File: src/rtl/kband_result_mem_writer_if.sv
// -----------------------------------------------------------------------------
// kband_result_mem_writer_if
//   Bundles the two buses of the result memory writer:
//     - the 32-bit result word stream from the KBand core (in_*)
//     - the write port of the 128-bit on-chip result memory (mem_*)
//   Stream handshake: a word moves on a rising clk edge where in_valid and
//   in_ready are both 1. in_data and in_last are only meaningful while
//   in_valid is 1, and in_valid does not depend on in_ready.
//   Modports:
//     master - the writer: consumes the stream, drives the memory port
//     slave  - the environment: produces the stream, observes the memory port
// -----------------------------------------------------------------------------
interface kband_result_mem_writer_if #(
   parameter int IN_W   = 32,
   parameter int OUT_W  = 128,
   parameter int ADDR_W = 14
);
   logic              in_valid;
   logic [IN_W-1:0]   in_data;
   logic              in_last;
   logic              in_ready;
   logic [ADDR_W-1:0] mem_address;
   logic              mem_chipselect;
   logic              mem_write;
   logic [OUT_W-1:0]  mem_writedata;
   logic [OUT_W/8-1:0] mem_byteenable;
   logic              mem_clken;

   modport master (
      input  in_valid, in_data, in_last,
      output in_ready,
      output mem_address, mem_chipselect, mem_write,
      output mem_writedata, mem_byteenable, mem_clken
   );

   modport slave (
      output in_valid, in_data, in_last,
      input  in_ready,
      input  mem_address, mem_chipselect, mem_write,
      input  mem_writedata, mem_byteenable, mem_clken
   );
endinterface

File: src/rtl/kband_result_mem_writer.sv
// -----------------------------------------------------------------------------
// kband_result_mem_writer
//   Packs LANES = OUT_W/IN_W result words into one memory line and writes the
//   line to consecutive addresses of the result memory, starting at 0 on every
//   start pulse. in_last flushes a partial line (unfilled lanes are written as
//   zero with byteenable 0). The address never wraps: after DEPTH lines the
//   block stops in DONE and raises the sticky overflow flag unless that last
//   line also carried in_last.
//   Ports:
//     clk, reset_n      - clock, asynchronous active-low reset
//     start             - one-cycle pulse, arms (or aborts and re-arms) a transfer
//     bus               - stream input and memory write port (master modport)
//     busy              - high in ACCEPT and WRITE
//     done              - high in DONE
//     overflow          - sticky, memory filled before in_last
//     words_written     - lines written in the current transfer
//     dbg_state         - current FSM state (0 IDLE, 1 ACCEPT, 2 WRITE, 3 DONE)
// -----------------------------------------------------------------------------
module kband_result_mem_writer #(
   parameter int IN_W   = 32,
   parameter int OUT_W  = 128,
   parameter int ADDR_W = 14,
   parameter int DEPTH  = 16384
) (
   input  logic                      clk,
   input  logic                      reset_n,
   input  logic                      start,
   kband_result_mem_writer_if.master bus,
   output logic                      busy,
   output logic                      done,
   output logic                      overflow,
   output logic [ADDR_W:0]           words_written,
   output logic [1:0]                dbg_state
);
   localparam int LANES  = OUT_W / IN_W;
   localparam int BPL    = IN_W / 8;
   localparam int BE_W   = OUT_W / 8;
   localparam int LIDX_W = (LANES > 1) ? $clog2(LANES) : 1;

   typedef enum logic [1:0] {
      S_IDLE   = 2'd0,
      S_ACCEPT = 2'd1,
      S_WRITE  = 2'd2,
      S_DONE   = 2'd3
   } state_t;

   state_t             r_state;
   logic [LIDX_W-1:0]  r_lane_idx;
   logic [OUT_W-1:0]   r_data;
   logic [BE_W-1:0]    r_be;
   logic               r_last;
   logic [ADDR_W-1:0]  r_addr;
   logic [ADDR_W:0]    r_words;
   logic               r_overflow;
   logic               r_busy;
   logic               r_done;
   logic               r_mem_cs;
   logic               r_mem_write;
   logic [OUT_W-1:0]   r_mem_wdata;
   logic [BE_W-1:0]    r_mem_be;

   logic               w_hs;
   logic               w_line_end;
   logic               w_at_top;
   logic [OUT_W-1:0]   w_data;
   logic [BE_W-1:0]    w_be;

   assign bus.in_ready = (r_state == S_ACCEPT);
   assign w_hs         = bus.in_valid && bus.in_ready;
   assign w_line_end   = (r_lane_idx == LIDX_W'(LANES - 1)) || bus.in_last;
   assign w_at_top     = (r_addr == ADDR_W'(DEPTH - 1));

   // Current line with the incoming word merged into lane r_lane_idx.
   always_comb begin
      w_data = r_data;
      w_be   = r_be;
      for (int l = 0; l < LANES; l++) begin
         if (r_lane_idx == LIDX_W'(l)) begin
            w_data[l*IN_W +: IN_W] = bus.in_data;
            w_be[l*BPL +: BPL]     = '1;
         end
      end
   end

   always_ff @(posedge clk or negedge reset_n) begin
      if (!reset_n) begin
         r_state     <= S_IDLE;
         r_lane_idx  <= '0;
         r_data      <= '0;
         r_be        <= '0;
         r_last      <= 1'b0;
         r_addr      <= '0;
         r_words     <= '0;
         r_overflow  <= 1'b0;
         r_busy      <= 1'b0;
         r_done      <= 1'b0;
         r_mem_cs    <= 1'b0;
         r_mem_write <= 1'b0;
         r_mem_wdata <= '0;
         r_mem_be    <= '0;
      end else begin
         // The write strobe lives for exactly the WRITE cycle.
         r_mem_cs    <= 1'b0;
         r_mem_write <= 1'b0;
         if (start) begin
            // Arm from any state; a write already on the bus this cycle
            // completes because its outputs are registered.
            r_state    <= S_ACCEPT;
            r_lane_idx <= '0;
            r_data     <= '0;
            r_be       <= '0;
            r_last     <= 1'b0;
            r_addr     <= '0;
            r_words    <= '0;
            r_overflow <= 1'b0;
            r_busy     <= 1'b1;
            r_done     <= 1'b0;
         end else begin
            case (r_state)
               S_ACCEPT: begin
                  if (w_hs) begin
                     r_data <= w_data;
                     r_be   <= w_be;
                     if (w_line_end) begin
                        r_state     <= S_WRITE;
                        r_last      <= bus.in_last;
                        r_mem_cs    <= 1'b1;
                        r_mem_write <= 1'b1;
                        r_mem_wdata <= w_data;
                        r_mem_be    <= w_be;
                     end else begin
                        r_lane_idx <= r_lane_idx + 1'b1;
                     end
                  end
               end
               S_WRITE: begin
                  r_words    <= r_words + 1'b1;
                  r_lane_idx <= '0;
                  r_data     <= '0;
                  r_be       <= '0;
                  // Hold at the top line instead of wrapping to 0.
                  if (!w_at_top) r_addr <= r_addr + 1'b1;
                  if (r_last) begin
                     r_state <= S_DONE;
                     r_busy  <= 1'b0;
                     r_done  <= 1'b1;
                  end else if (w_at_top) begin
                     r_state    <= S_DONE;
                     r_overflow <= 1'b1;
                     r_busy     <= 1'b0;
                     r_done     <= 1'b1;
                  end else begin
                     r_state <= S_ACCEPT;
                  end
               end
               default: ;  // IDLE and DONE wait for start
            endcase
         end
      end
   end

   assign bus.mem_address    = r_addr;
   assign bus.mem_chipselect = r_mem_cs;
   assign bus.mem_write      = r_mem_write;
   assign bus.mem_writedata  = r_mem_wdata;
   assign bus.mem_byteenable = r_mem_be;
   assign bus.mem_clken      = 1'b1;
   assign busy               = r_busy;
   assign done               = r_done;
   assign overflow           = r_overflow;
   assign words_written      = r_words;
   assign dbg_state          = r_state;
endmodule

File: src/flat_wrapper.sv
// flat-port wrapper written by rule: the top's interface ports become plain ports
module kband_result_mem_writer_flat 
#(
   parameter int IN_W   = 32,
   parameter int OUT_W  = 128,
   parameter int ADDR_W = 14,
   parameter int DEPTH  = 16384
)
  (clk, reset_n, start, busy, done, overflow, words_written, dbg_state, bus_in_valid, bus_in_data, bus_in_last, bus_in_ready, bus_mem_address, bus_mem_chipselect, bus_mem_write, bus_mem_writedata, bus_mem_byteenable, bus_mem_clken);
  kband_result_mem_writer_if #(.IN_W(IN_W), .OUT_W(OUT_W), .ADDR_W(ADDR_W)) bus_i ();
  input  logic clk;
  input  logic reset_n;
  input  logic start;
  output logic busy;
  output logic done;
  output logic overflow;
  output logic [ADDR_W:0] words_written;
  output logic [1:0] dbg_state;
  input wire logic [$bits(bus_i.in_valid)-1:0] bus_in_valid;
  input wire logic [$bits(bus_i.in_data)-1:0] bus_in_data;
  input wire logic [$bits(bus_i.in_last)-1:0] bus_in_last;
  output wire logic [$bits(bus_i.in_ready)-1:0] bus_in_ready;
  output wire logic [$bits(bus_i.mem_address)-1:0] bus_mem_address;
  output wire logic [$bits(bus_i.mem_chipselect)-1:0] bus_mem_chipselect;
  output wire logic [$bits(bus_i.mem_write)-1:0] bus_mem_write;
  output wire logic [$bits(bus_i.mem_writedata)-1:0] bus_mem_writedata;
  output wire logic [$bits(bus_i.mem_byteenable)-1:0] bus_mem_byteenable;
  output wire logic [$bits(bus_i.mem_clken)-1:0] bus_mem_clken;
  assign bus_i.in_valid = bus_in_valid;
  assign bus_i.in_data = bus_in_data;
  assign bus_i.in_last = bus_in_last;
  assign bus_in_ready = bus_i.in_ready;
  assign bus_mem_address = bus_i.mem_address;
  assign bus_mem_chipselect = bus_i.mem_chipselect;
  assign bus_mem_write = bus_i.mem_write;
  assign bus_mem_writedata = bus_i.mem_writedata;
  assign bus_mem_byteenable = bus_i.mem_byteenable;
  assign bus_mem_clken = bus_i.mem_clken;
  kband_result_mem_writer #(.IN_W(IN_W), .OUT_W(OUT_W), .ADDR_W(ADDR_W), .DEPTH(DEPTH)) u_core (.clk(clk), .reset_n(reset_n), .start(start), .bus(bus_i), .busy(busy), .done(done), .overflow(overflow), .words_written(words_written), .dbg_state(dbg_state));
endmodule
File: config.mk
export PLATFORM = ihp-sg13g2
export DESIGN_NAME = kband_result_mem_writer_flat
export DESIGN_NICKNAME = d
export VERILOG_FILES = /design/src/rtl/kband_result_mem_writer_if.sv /design/src/rtl/kband_result_mem_writer.sv /design/src/flat_wrapper.sv
export SDC_FILE = /design/constraint.sdc
export NUM_CORES = 1
export LEC_CHECK = 0
export ABC_AREA = 1
export BUFFER_PORTS_ARGS = -buffer_cell sg13g2_buf_4
export CAP_MARGIN = 20
export CORE_MARGIN = 35
export CORE_UTILIZATION = 55
export CTS_CLUSTER_SIZE = 8
export DETAILED_ROUTE_END_ITERATION = 7
export PLACE_DENSITY = 0.79
export SETUP_SLACK_MARGIN = 0.3
export SYNTH_ARGS = -nofsm -noshare
export SYNTH_HDL_FRONTEND = slang
export SYNTH_SLANG_ARGS = --single-unit
File: constraint.sdc
create_clock -name clk -period 3.3 [get_ports clk]
set_input_delay 0.33 -clock clk [delete_from_list [all_inputs] [get_ports clk]]
set_output_delay 0.33 -clock clk [all_outputs]
set_load 0.05 [all_outputs]
After elaboration in Yosys (flattened, before gate mapping)
Cells that the tools add are included. Widths: inputs -> output; s select.

Register bits after elaboration: 326. Bits in latches: 0. Bits in writable memories: 0. ROM bits: 0. Input port bits: 37. Output and inout port bits: 182. Logic and storage cells: 94. Memories kept: 0.

$add $sub $neg: 3. $mul: 0. Divide/modulo/power cells: 0. Magnitude comparators: 0. Equality and inequality tests: 11. Shift-type cells: 0. Multiplexer cells: 48. Bitwise gates (word level): 1. Reduce and logical (&&, ||, !) cells: 18.

Operators by type and width (number): $mux 128 (2); $pmux 128 s2 (1); $mux 32 (4); $mux 14 (3); $mux 16 (2); $pmux 16 s2 (1); $mux 15 (2); $mux 1 (19); $mux 2 (8); $mux 4 (4); $add 15x1->15 const B (1); $add 14x1->14 const B (1); $eq 14x14->1 const B (1); $reduce_and 3->1 (4); $reduce_bool 2->1 (5); $ne 3x3->1 const B (3); $pmux 2 s2 (2); $eq 2x2->1 const B (3); $reduce_and 2->1 (3); $reduce_bool 3->1 (2); $eq 2x1->1 const B (2); $ne 2x2->1 const B (2); $reduce_and 4->1 (1); $add 2x1->2 const B (1); other kinds (4) (4).

Logic depth before layout (Yosys ltp)
Gate-level depths: netlist of run 1.

Depth in word-level cells: 6. Gate-level depth with buffers: 13. Mapped depth without buffers: 13.

Worst setup path before layout of run 1
No wires, ideal clock.

Path kind: reg-to-reg. Start point: register u_core.r_state[0], in the netlist u_core.dbg_state[0]. End point: register u_core.r_mem_be[12], in the netlist u_core.bus.mem_byteenable[12]. Library setup time: 0.128 ns. Arrival time: 1.684 ns. Required time: 3.172 ns. Path slack: 1.488 ns. Cell stages (with the launch flop): 12. Path buffers: 3. Clock period less this slack: 1.812 ns. Path through: dfrbpq_1 -> inv_2 -> nor2_1 -> nand2_1 -> nor2_1 -> inv_2 -> nor2_1 -> buf_2 -> buf_4 -> buf_2 -> o21ai_1 -> o21ai_1.

Word-level cells in the longest chain between the ends: 3.

Ends and longest elaborated chain: start: declaration (line kband_result_mem_writer.sv:47) `state_t r_state;`; start signal: assignment (line kband_result_mem_writer.sv:87) `r_state <= S_IDLE;`; start signal: assignment (line kband_result_mem_writer.sv:108) `r_state <= S_ACCEPT;`; start signal: assignment (line kband_result_mem_writer.sv:125) `r_state <= S_WRITE;`; $eq 2x1->1 (*) (line kband_result_mem_writer.sv:68) `assign bus.in_ready = (r_state == S_ACCEPT);`; via bus_in_ready (line flat_wrapper.sv:22) `output wire logic [$bits(bus_i.in_ready)-1:0] bus_in_ready;`; $logic_and 1x1->1 (line kband_result_mem_writer.sv:69) `assign w_hs = bus.in_valid && bus.in_ready;`; $reduce_and 4->1 (no source line) (*); end signal: assignment (line kband_result_mem_writer.sv:130) `r_mem_be <= w_be;`; end: declaration (line kband_result_mem_writer.sv:60) `logic [BE_W-1:0] r_mem_be;`.

Mark *: on every way through the listed nets, which the timed path passes. The rest lies on a longest branch. A chain may end at the register's enable or synchronous reset.

Worst setup path in the final report of run 1
Start point: register u_core.r_addr[0], in the netlist u_core.bus.mem_address[0]. End point: register u_core.r_addr[7], in the netlist u_core.bus.mem_address[7].

Word-level cells in the longest chain between the ends: 4. Elaborated cells on any way between the ends: 7. Those cells by class: add/sub: 1; eq/ne: 2; mux: 3; reduce/logical: 1.

Ends and longest elaborated chain: start: declaration (line kband_result_mem_writer.sv:52) `logic [ADDR_W-1:0] r_addr;`; start signal: assignment (line kband_result_mem_writer.sv:142) `if (!w_at_top) r_addr <= r_addr + 1'b1;`; $add 14x1->14 (line kband_result_mem_writer.sv:142); $mux 14 (line kband_result_mem_writer.sv:142); $mux 14 (line kband_result_mem_writer.sv:119) `case (r_state)`; $mux 14 (line kband_result_mem_writer.sv:105) `if (start) begin`.

Several ways; a longest one is shown, not always the timed one. The select of a mux whose other input is x is not followed.

==> qor.yml, run 1 <==
status: "complete, no violations"
dr.pass1.iters: 5
drtIter0Drc: 746
drt-total-wl_mm: 61.91
crit_path_max_incr_delay_ps: 290
cp_slowest_cell: "nand4_1"
fmax_ghz: 0.5095
startpoint_type: "register"
die_area_sq_um: 83780
fin_setup_tns_ps: 0
core_sq_um: 47260
final_core_util_pct: 69.06
path_max_fanout: 7
finalHoldViolCount: 0
tap_cells: 0
path_clk_slew_ps: 30
synthMostInstantiatedCell: "o21ai_1"
drv_cap: 0
cts_sinks: 326
ant_nets: 0
r2r_cells: 10
synth_top_area_share_pct: 60.29
htreeDepth: 3
endpoint_kind: "register"
io_buffer_count: 217
hpwl_mm: 48.95
r2r_end: "u_core.bus.mem_address[7]"
diodes: 0
finalNetCount: 1989
wire_per_inst_microns: 31.62
row_count: 57
fin_skew_ps: 7.586
layout_min_cycle_time_ps: 1963
path_class: "reg2reg"
finalWorstSetupSlack_ps: 1337
first_global_vias: 12290
place_congestion: 0.5523
synthTopCellsByArea: "dfrbpq_1 (60%), o21ai_1 (15%), nand2_1 (7.2%), inv_1 (4.1%), mux2_1 (3.0%)"
slew_headroom_pct: 85.00
grt_pass1_wl_mm: 91.81
ys_seq_area_share_pct: 60.29
routed_via_density: 6.346
grt_max_degree: 9
gr-total-overflow: 0
cp-endpoint: "u_core.bus.mem_address[7]"
cp_common_cell: "nand2_2"
post-place-ws_ps: 1334
drv_fanout: 0
synth_warnings: 1
drv_slew: 0
clock_latency_ps: 320
powerDensity_nw_per_um2: 398.1
ys.flop_type: "dfrbpq_1"
drc: 0
cts_setup_buffers: 0
syn_to_final_growth_pct: 23.22
critPathBufInv: 1
initial_utilization_pct: 56.04
arrival_ps: 2160
required_ps: 3500
rrSetupSlack_ps: 1340
synth_fp_nets: 1628
cts-resized-gates: 0
avgSynthCellArea_sq_um: 16.65
fp.dieH_microns: 289.5
netlist_area_sq_um: 26490
dpl-instance-area_sq_um: 30240
synth_common_cells: "o21ai_1 (435), dfrbpq_1 (326), nand2_1 (264), inv_1 (198), buf_1 (94)"
ys_ff_latch: 326
cts_hold_buf: 0
design_area_sq_um: 32640
reg2reg_from: "u_core.bus.mem_address[0]"
path_cells: "nand3_1, nor3_2, nand4_1, nor3_2, nand4_1, nand2_2, nand2_2, buf_1, nand2_2, nand2_2"
cts_buffers: 50
ir_drop_v: 0.005873
startpoint: "u_core.bus.mem_address[0]"
dr_total_vias: 12430
setup-violations-final: 0
clock_path_buffers: 3
ys_types: 25
die_w_microns: 289.5
grt_usage_pct: 9.352
hold_depth: 3
hold_path_class: "in2reg"
antenna_found_initial: 0
tightest_slew_ps: 376.0
syn_inst: 1591
rsz0062_at_grt: "false"
crit_family: "simple AND/OR/NAND/NOR gates"
clockRootBuffer: "buf_8"
path_depth: 10
post-route-period-util_pct: 59.48
yosys.area.top_type: "dfrbpq_1"
drive_gt1_share_pct: 15.88
ios: 219
cts_tree: "done"
leakage_nw: 1163
tightest hold or removal path, delay by kind of cell:
kind,cells,cell delay [ps]
buf+inv,2,90
compound gates,1,60
per-stage QoR:
stage / total power, mW / hold WS, ps / cells
floorplan: 8.266 / 276.0 / 1591
global placement: 9.538 / 283.7 / 1900
detailed placement: 9.600 / 284.5 / 1900
CTS: 13.05 / 168.8 / 1958
global route: 13.39 / 174.5 / 1958
finish: 13.00 / 199.4 / 1958
where the power goes:
group	internal (mW)	switching (mW)	total [mW]
registers	6.32	0.279	6.60
clock network	2.30	1.16	3.46
logic	0.945	1.99	2.93
total	9.57	3.43	13.0
worst min-delay path by stage:
stage                    from              to  slack, ps
2_1_floorplan  u_core.r_be[0]  u_core.r_be[0]        280
3_3_place_gp      u_core.busy     u_core.busy        280
3_5_place_dp      u_core.busy     u_core.busy        280
4_1_cts           bus_in_last   u_core.r_last        170
5_1_grt           bus_in_last   u_core.r_last        170
6_report          bus_in_last   u_core.r_last        200
final cells by class:
type                    count  area, sq um
flip-flops and latches    326        15970
fillers                  2151        14620
multi-input cells         951         8528
repair buffers            420         4630
clock buffers              57         2390
inverters                 202         1107
clock inverters             1        7.258
tie cells                   1        7.258
sequential cells by signal, indices dropped and copies added, names as in the netlist:
register	cells
u_core.bus.mem_writedata	128
u_core.r_data	128
u_core.bus.mem_byteenable	16
u_core.r_be	16
u_core.words_written	15
u_core.bus.mem_address	14
u_core.dbg_state	2
u_core.r_lane_idx	2
u_core.bus.mem_chipselect	1
u_core.busy	1
u_core.done	1
u_core.overflow	1
u_core.r_last	1
layer usage:
layer | routed length [microns] | track usage [%]
Metal5 | 15 | 0
Metal4 | 2143 | 0.04011
Metal3 | 26290 | 14.08
Metal2 | 33470 | 24.28
kinds of logic after synthesis:
logic type | Yosys count | synth area share, %
buf+inv | 313 | 7.487
other cells | 1 | 0.02740
flops | 326 | 60.29
mux | 44 | 3.014
simple gates | 414 | 12.23
compound gates | 493 | 16.95
layout by cell type (no fill, tap or decap):
cell,instances
mux2_1,44
nor3_1,24
inv_1,198
nor3_2,2
dfrbpq_1,326
nand2_2,23
buf_8,9
inv_2,5
buf_16,48
a22oi_1,10
nand3_1,17
buf_4,217
nor4_2,1
nand2b_1,1
o21ai_1,435
nand3b_1,1
nand2_1,264
buf_1,199
nor2b_2,1
nand4_1,5
nor2b_1,5
buf_2,4
nor2_2,1
a21oi_1,48
nor2_1,69
tiehi,1
(Power assumes the default switching activity.)
==> inputs of run 2 (changes only) <==
--- a/config.mk
+++ b/config.mk
@@ -9,10 +9,10 @@
 export BUFFER_PORTS_ARGS = -buffer_cell sg13g2_buf_4
 export CAP_MARGIN = 20
 export CORE_MARGIN = 35
-export CORE_UTILIZATION = 55
+export CORE_UTILIZATION = 51
 export CTS_CLUSTER_SIZE = 8
 export DETAILED_ROUTE_END_ITERATION = 7
-export PLACE_DENSITY = 0.79
+export PLACE_DENSITY = 0.77
 export SETUP_SLACK_MARGIN = 0.3
 export SYNTH_ARGS = -nofsm -noshare
 export SYNTH_HDL_FRONTEND = slang
==> constraint.sdc (replaced) <==
create_clock -name clk -period 1.66 [get_ports clk]
set_input_delay 0.166 -clock clk [delete_from_list [all_inputs] [get_ports clk]]
set_output_delay 0.166 -clock clk [all_outputs]
set_load 0.05 [all_outputs]
==> run 2 against run 1 <==
Effect of this change: setup slack worse by 1200 ps; sequential share of layout area decreased by 2.1 points; register-to-register slack got worse by 1200 ps; clock power increased by 99%; hold slack got worse by 97 ps; total power increased by 100%; flip-flop and latch count is the same; largest power group unchanged.
==> qor.yml, run 2 (synthesis results as in run 1) <==
tightest_slew_ps: 247.0  # -129.0 ps
cts_sinks: 326  # unchanged
leakage_nw: 1319  # +13%
gr-total-overflow: 0  # unchanged
setup-violations-final: 0  # unchanged
slew_headroom_pct: 90.15  # +5.1 points
fmax_ghz: 0.6777  # +33%
grt_usage_pct: 9.160  # -0.19 points
drt-total-wl_mm: 65.26  # +5.4%
hpwl_mm: 50.01  # +2.2%
finalNetCount: 2098  # +5.5%
startpoint_type: "register"
finalHoldViolCount: 0  # unchanged
clock_latency_ps: 320  # about the same
wire_per_inst_microns: 31.57  # -0.15%
die_w_microns: 297.9  # +2.9%
endpoint_kind: "register"
cts_tree: "done"
final_common_cell: "o21ai_1"
layout_min_cycle_time_ps: 1476  # -487.0 ps
syn_to_final_growth_pct: 28.98
status: "complete, no violations"
grt_pass1_wl_mm: 95.59  # +4.1%
routed_via_density: 6.327  # -0.31%
required_ps: 1860  # -1640 ps
drv_fanout: 0  # unchanged
path_cells: "nand3_1, buf_1, buf_1, buf_1, buf_1, buf_1, buf_1, buf_1, buf_2, buf_8, buf_8, nor2_2, nor2_2, nor3_2, nand2_2, nand2_2"
ant_nets: 0  # unchanged
layout_common_cells: "o21ai_1 (435), dfrbpq_1 (315), nand2_1 (245), buf_4 (234), buf_1 (219)"
io_buffer_count: 217  # unchanged
grt_max_degree: 9  # unchanged
powerDensity_nw_per_um2: 762.5  # +92%
fin_setup_tns_ps: 0  # unchanged
dp.cells: 1952  # +2.7%
ir_drop_v: 0.01900  # +220%
fin_skew_ps: 9.761  # +2.174 ps
drive_gt1_share_pct: 21.82  # +5.9 points
path_max_fanout: 2  # -5
path_clk_slew_ps: 30  # about the same
initial_utilization_pct: 52.20  # -3.8 points
fillers: 2295  # +6.7%
path_class: "reg2reg"
core_sq_um: 50740  # +7.4%
dr.pass1.iters: 5  # unchanged
diodes: 0  # unchanged
first_global_vias: 12920  # +5.1%
layout.cells.non_filler: 2067  # +5.6%
ios: 219  # unchanged
crit_path_max_incr_delay_ps: 190  # -100 ps
hold_path_class: "in2reg"
rsz0062_at_grt: "true"
place_congestion: 0.5389  # -2.4%
post-route-period-util_pct: 88.90  # +29 points
arrival_ps: 1670  # -490 ps
dr_total_vias: 13080  # +5.2%
clockRootBuffer: "buf_8"
drv_slew: 0  # unchanged
die_area_sq_um: 88740  # +5.9%
drtIter0Drc: 687  # -7.9%
drc: 0  # unchanged
clock_path_buffers: 3  # unchanged
drv_cap: 0  # unchanged
antenna_found_initial: 0  # unchanged
fp.dieH_microns: 297.9  # +2.9%
rrSetupSlack_ps: 180  # -1150 ps
cp_slowest_cell: "dfrbpq_2"
cts_buffers: 50  # unchanged
row_count: 59  # +3.5%
tap_cells: 0  # unchanged
cp_common_cell: "buf_1"
htreeDepth: 3  # unchanged
==> run 2: cell types whose count changed in the layout (fill, tap and decap cells not counted), sizes merged <==
cell / delta
buf: +108
dlygate4sd3: +1
==> run 2: through the flow <==
stage,cell area [sq um],hold WS (ps),utilization (%),total power [mW],setup WS (ps)
global placement,30880,282.8,60.86,19.07,199.4
detailed placement,30890,285.9,60.88,19.19,130.8
floorplan,26640,263.0,-,16.46,157.7
CTS,33670,6.311,66.36,26.09,290.3
global route,34170,84.28,67.33,26.88,95.73
finish,34170,102.5,67.33,26.05,184.3
==> run 2: path summary, 6_finish.rpt <==
kind | from | to | cells past startpoint
setup / recovery | u_core.bus.mem_address[1] | u_core.bus.mem_address[4] | 16
setup reg to reg | u_core.bus.mem_address[1] | u_core.bus.mem_address[4] | 16
max in group asynchronous | reset_n | u_core.bus.mem_writedata[49] | 4
hold / removal | start | u_core.bus.mem_writedata[61] | 3
hold reg to reg | u_core.bus.mem_writedata[86] | u_core.bus.mem_writedata[86] | 2
min in group asynchronous | reset_n | u_core.bus.mem_byteenable[1] | 2
==> run 2: final cells by class <==
class / count / area (sq um) / area share (%)
sequential: 326 / 15990 / 46.80
multi-input combinational: 951 / 8691 / 25.44
timing repair buffer: 529 / 5958 / 17.44
clock buffer: 57 / 2390 / 6.994
inverter: 202 / 1121 / 3.282
clock inverter: 1 / 7.258 / 0.02124
tie: 1 / 7.258 / 0.02124
==> run 2: where the power goes <==
group	switching (mW)	internal, mW
logic	4.02	2.05
clock network	2.31	4.58
registers	0.510	12.6
total	6.85	19.2
==> run 2: routing by layer <==
layer   track usage (%)  vias to the layer above  wire [microns]
Metal5                0                        -              22
Metal4          0.09934                        4            2786
Metal3            14.04                      462           27650
Metal2            23.43                     6210           34800
Metal1                -                     6401               -
==> run 2: repair_timing <==
item                       4_1_cts  5_1_grt
pin swaps                        9       22
gates resized for setup         41       73
hold buffers                     0        1
hold endpoints to repair         0        1
setup buffers                   33       23
setup endpoints to repair      179      223
==> run 2: critical path, delay by kind of cell (launching register included) <==
family                 cells  cell delay, ps
buffers and inverters     10             760
and+or+nand+nor            6             410
DFF                        1             190
==> inputs of run 3 (changes only) <==
==> constraint.sdc (replaced) <==
create_clock -name clk -period 1.66 [get_ports clk]
set_input_delay 0 -clock clk [delete_from_list [all_inputs] [get_ports clk]]
set_output_delay 0 -clock clk [all_outputs]
set_load 0.05 [all_outputs]
==> run 3 against run 2 <==
Effect of this change: register-to-register slack about the same; die area unchanged; flip-flop and latch count unchanged; setup slack got worse by 14 ps; first-iteration DRC count increased by 8.9%; non-clock buffer count unchanged.
==> qor.yml, run 3 (synthesis results as in run 1) <==
finalHoldViolCount: 0  # unchanged
seq_power_share_pct: 50.2  # about the same
grt_max_degree: 9  # unchanged
post-route-period-util_pct: 89.73  # +0.84 points
hold_path_class: "in2async"
seq_area_sq_um: 15990  # about the same
powerDensity_nw_per_um2: 759.1  # -0.45%
routed_via_density: 6.259  # -1.1%
syn_to_final_growth_pct: 29.69
grt_pass1_wl_mm: 95.54  # about the same
swShare_pct: 26.30  # about the same
fin_skew_ps: 9.375  # -0.3859 ps
setup-violations-final: 0  # unchanged
drv_cap: 0  # unchanged
arrival_ps: 1690  # +20 ps
status: "complete, no violations"
design_area_sq_um: 34350  # +0.55%
path_class: "reg2reg"
finalNetCount: 2098  # unchanged
cts_tree: "done"
final_common_cell: "o21ai_1"
ios: 219  # unchanged
p_int_mw: 19.22  # about the same
drtIter0Drc: 748  # +8.9%
path_max_fanout: 2  # unchanged
rsz0062_at_grt: "true"
drv_fanout: 0  # unchanged
endpoint_kind: "register"
fmax_ghz: 0.6713  # -0.93%
antenna_found_initial: 0  # unchanged
clockRootBuffer: "buf_8"
gr-total-overflow: 0  # unchanged
drt-total-wl_mm: 64.94  # -0.50%
cts_buffers: 50  # unchanged
slew_headroom_pct: 89.06  # -1.1 points
grt_usage_pct: 9.192  # +0.032 points
dr.pass1.iters: 5  # unchanged
hpwl_mm: 49.48  # -1.0%
fp.dieH_microns: 297.9  # unchanged
htreeDepth: 3  # unchanged
dr_total_vias: 12940  # -1.1%
pwr-share-comb_pct: 23.4  # about the same
tap_cells: 0  # unchanged
row_count: 59  # unchanged
ant_nets: 0  # unchanged
fillers: 2246  # -2.1%
place_congestion: 0.5351  # -0.71%
cts_sinks: 326  # unchanged
layout_common_cells: "o21ai_1 (435), dfrbpq_1 (316), nand2_1 (248), buf_4 (232), inv_1 (196)"
wire_per_inst_microns: 31.42  # -0.50%
clock_path_buffers: 3  # unchanged
drive_gt1_share_pct: 21.63  # -0.19 points
startpoint_type: "register"
diodes: 0  # unchanged
dp.cells: 1935  # -0.87%
required_ps: 1860  # about the same
tightest_slew_ps: 274.2  # +27.24 ps
power_mw: 26.08  # +0.10%
final_core_util_pct: 67.70  # +0.37 points
drv_slew: 0  # unchanged
p_switching_mw: 6.858  # +0.13%
first_global_vias: 12800  # -0.90%
leakage_nw: 1323  # +0.30%
clock_latency_ps: 320  # about the same
die_area_sq_um: 88740  # unchanged
layout.cells.non_filler: 2067  # unchanged
multiInputGateArea_sq_um: 8693  # about the same
drc: 0  # unchanged
path_clk_slew_ps: 30  # about the same
p_clk_share_pct: 26.4  # about the same
ir_drop_v: 0.01645  # -13%
initial_utilization_pct: 52.20  # unchanged
fin_setup_tns_ps: 0  # unchanged
die_w_microns: 297.9  # unchanged
io_buffer_count: 217  # unchanged
layout_min_cycle_time_ps: 1490  # +13.89 ps
dpl-instance-area_sq_um: 30670  # -0.71%
core_sq_um: 50740  # unchanged
==> run 3: worst max-delay path, cell delays in order, from the launching register on <==
cell	delay, ps
dfrbpq_2	180
nand3_1	130
buf_1	110
buf_1	70
buf_1	60
buf_1	60
buf_2	80
buf_2	70
buf_2	70
buf_1	70
buf_2	80
buf_8	80
nor2_2	80
nor2_2	50
nor3_2	100
nand2_2	60
nand2_2	30
==> run 3: cell type report <==
class                           count  area share (%)
Timing Repair Buffer              529           17.89
Inverter                          202           3.264
Tie cell                            1         0.02113
Clock inverter                      1         0.02113
Sequential cell                   326           46.54
Clock buffer                       57           6.956
Multi-Input combinational cell    951           25.30
==> run 3: stage by stage <==
step	hold WS [ps]	setup slack, ps
global placement	186.2	203.5
finish	269.1	170.5
floorplan	97.01	157.7
global route	238.4	103.2
detailed placement	200.0	139.5
CTS	242.5	278.8
==> run 3: worst paths after layout <==
path	startpoint	to	slack (ps)	cells after the start
setup / recovery	u_core.bus.mem_address[1]	u_core.bus.mem_address[4]	170	16
hold / removal	reset_n	u_core.bus.mem_writedata[12]	270	2
min in group clk	bus_in_last	u_core.r_last	280	4
hold reg to reg	u_core.bus.mem_writedata[86]	u_core.bus.mem_writedata[86]	290	2
setup reg to reg	u_core.bus.mem_address[1]	u_core.bus.mem_address[4]	170	16
max in group asynchronous	reset_n	u_core.bus.mem_writedata[82]	620	5
==> run 3: power groups by stage <==
| stage | Sequential, mW | Clock, mW | Combinational [mW] |
|---|---|---|---|
| final | 13.1 | 6.89 | 6.10 |
| after floorplan | 14.9 | 0 | 1.58 |
| after global placement | 13.2 | 0 | 5.89 |
| after detailed placement | 13.2 | 0 | 5.96 |
| after CTS | 13.1 | 6.89 | 6.09 |
| after global routing | 13.2 | 7.18 | 6.53 |
==> run 3: per-layer routing <==
layer   up-vias  wire length (microns)  GRT usage (%)
Metal4        4                   2428         0.2176
Metal3      407                  28000          14.25
Metal1     6403                      -              -
Metal2     6123                  34500          23.19
Metal5        -                      6              0
==> run 3: timing repair <==
item                       4_1_cts  5_1_grt
pin swaps                        7       25
setup endpoints to repair       88      233
gates resized for setup         36       78
setup buffers                   25       13
hold buffers                    36        0
hold endpoints to repair       186        0
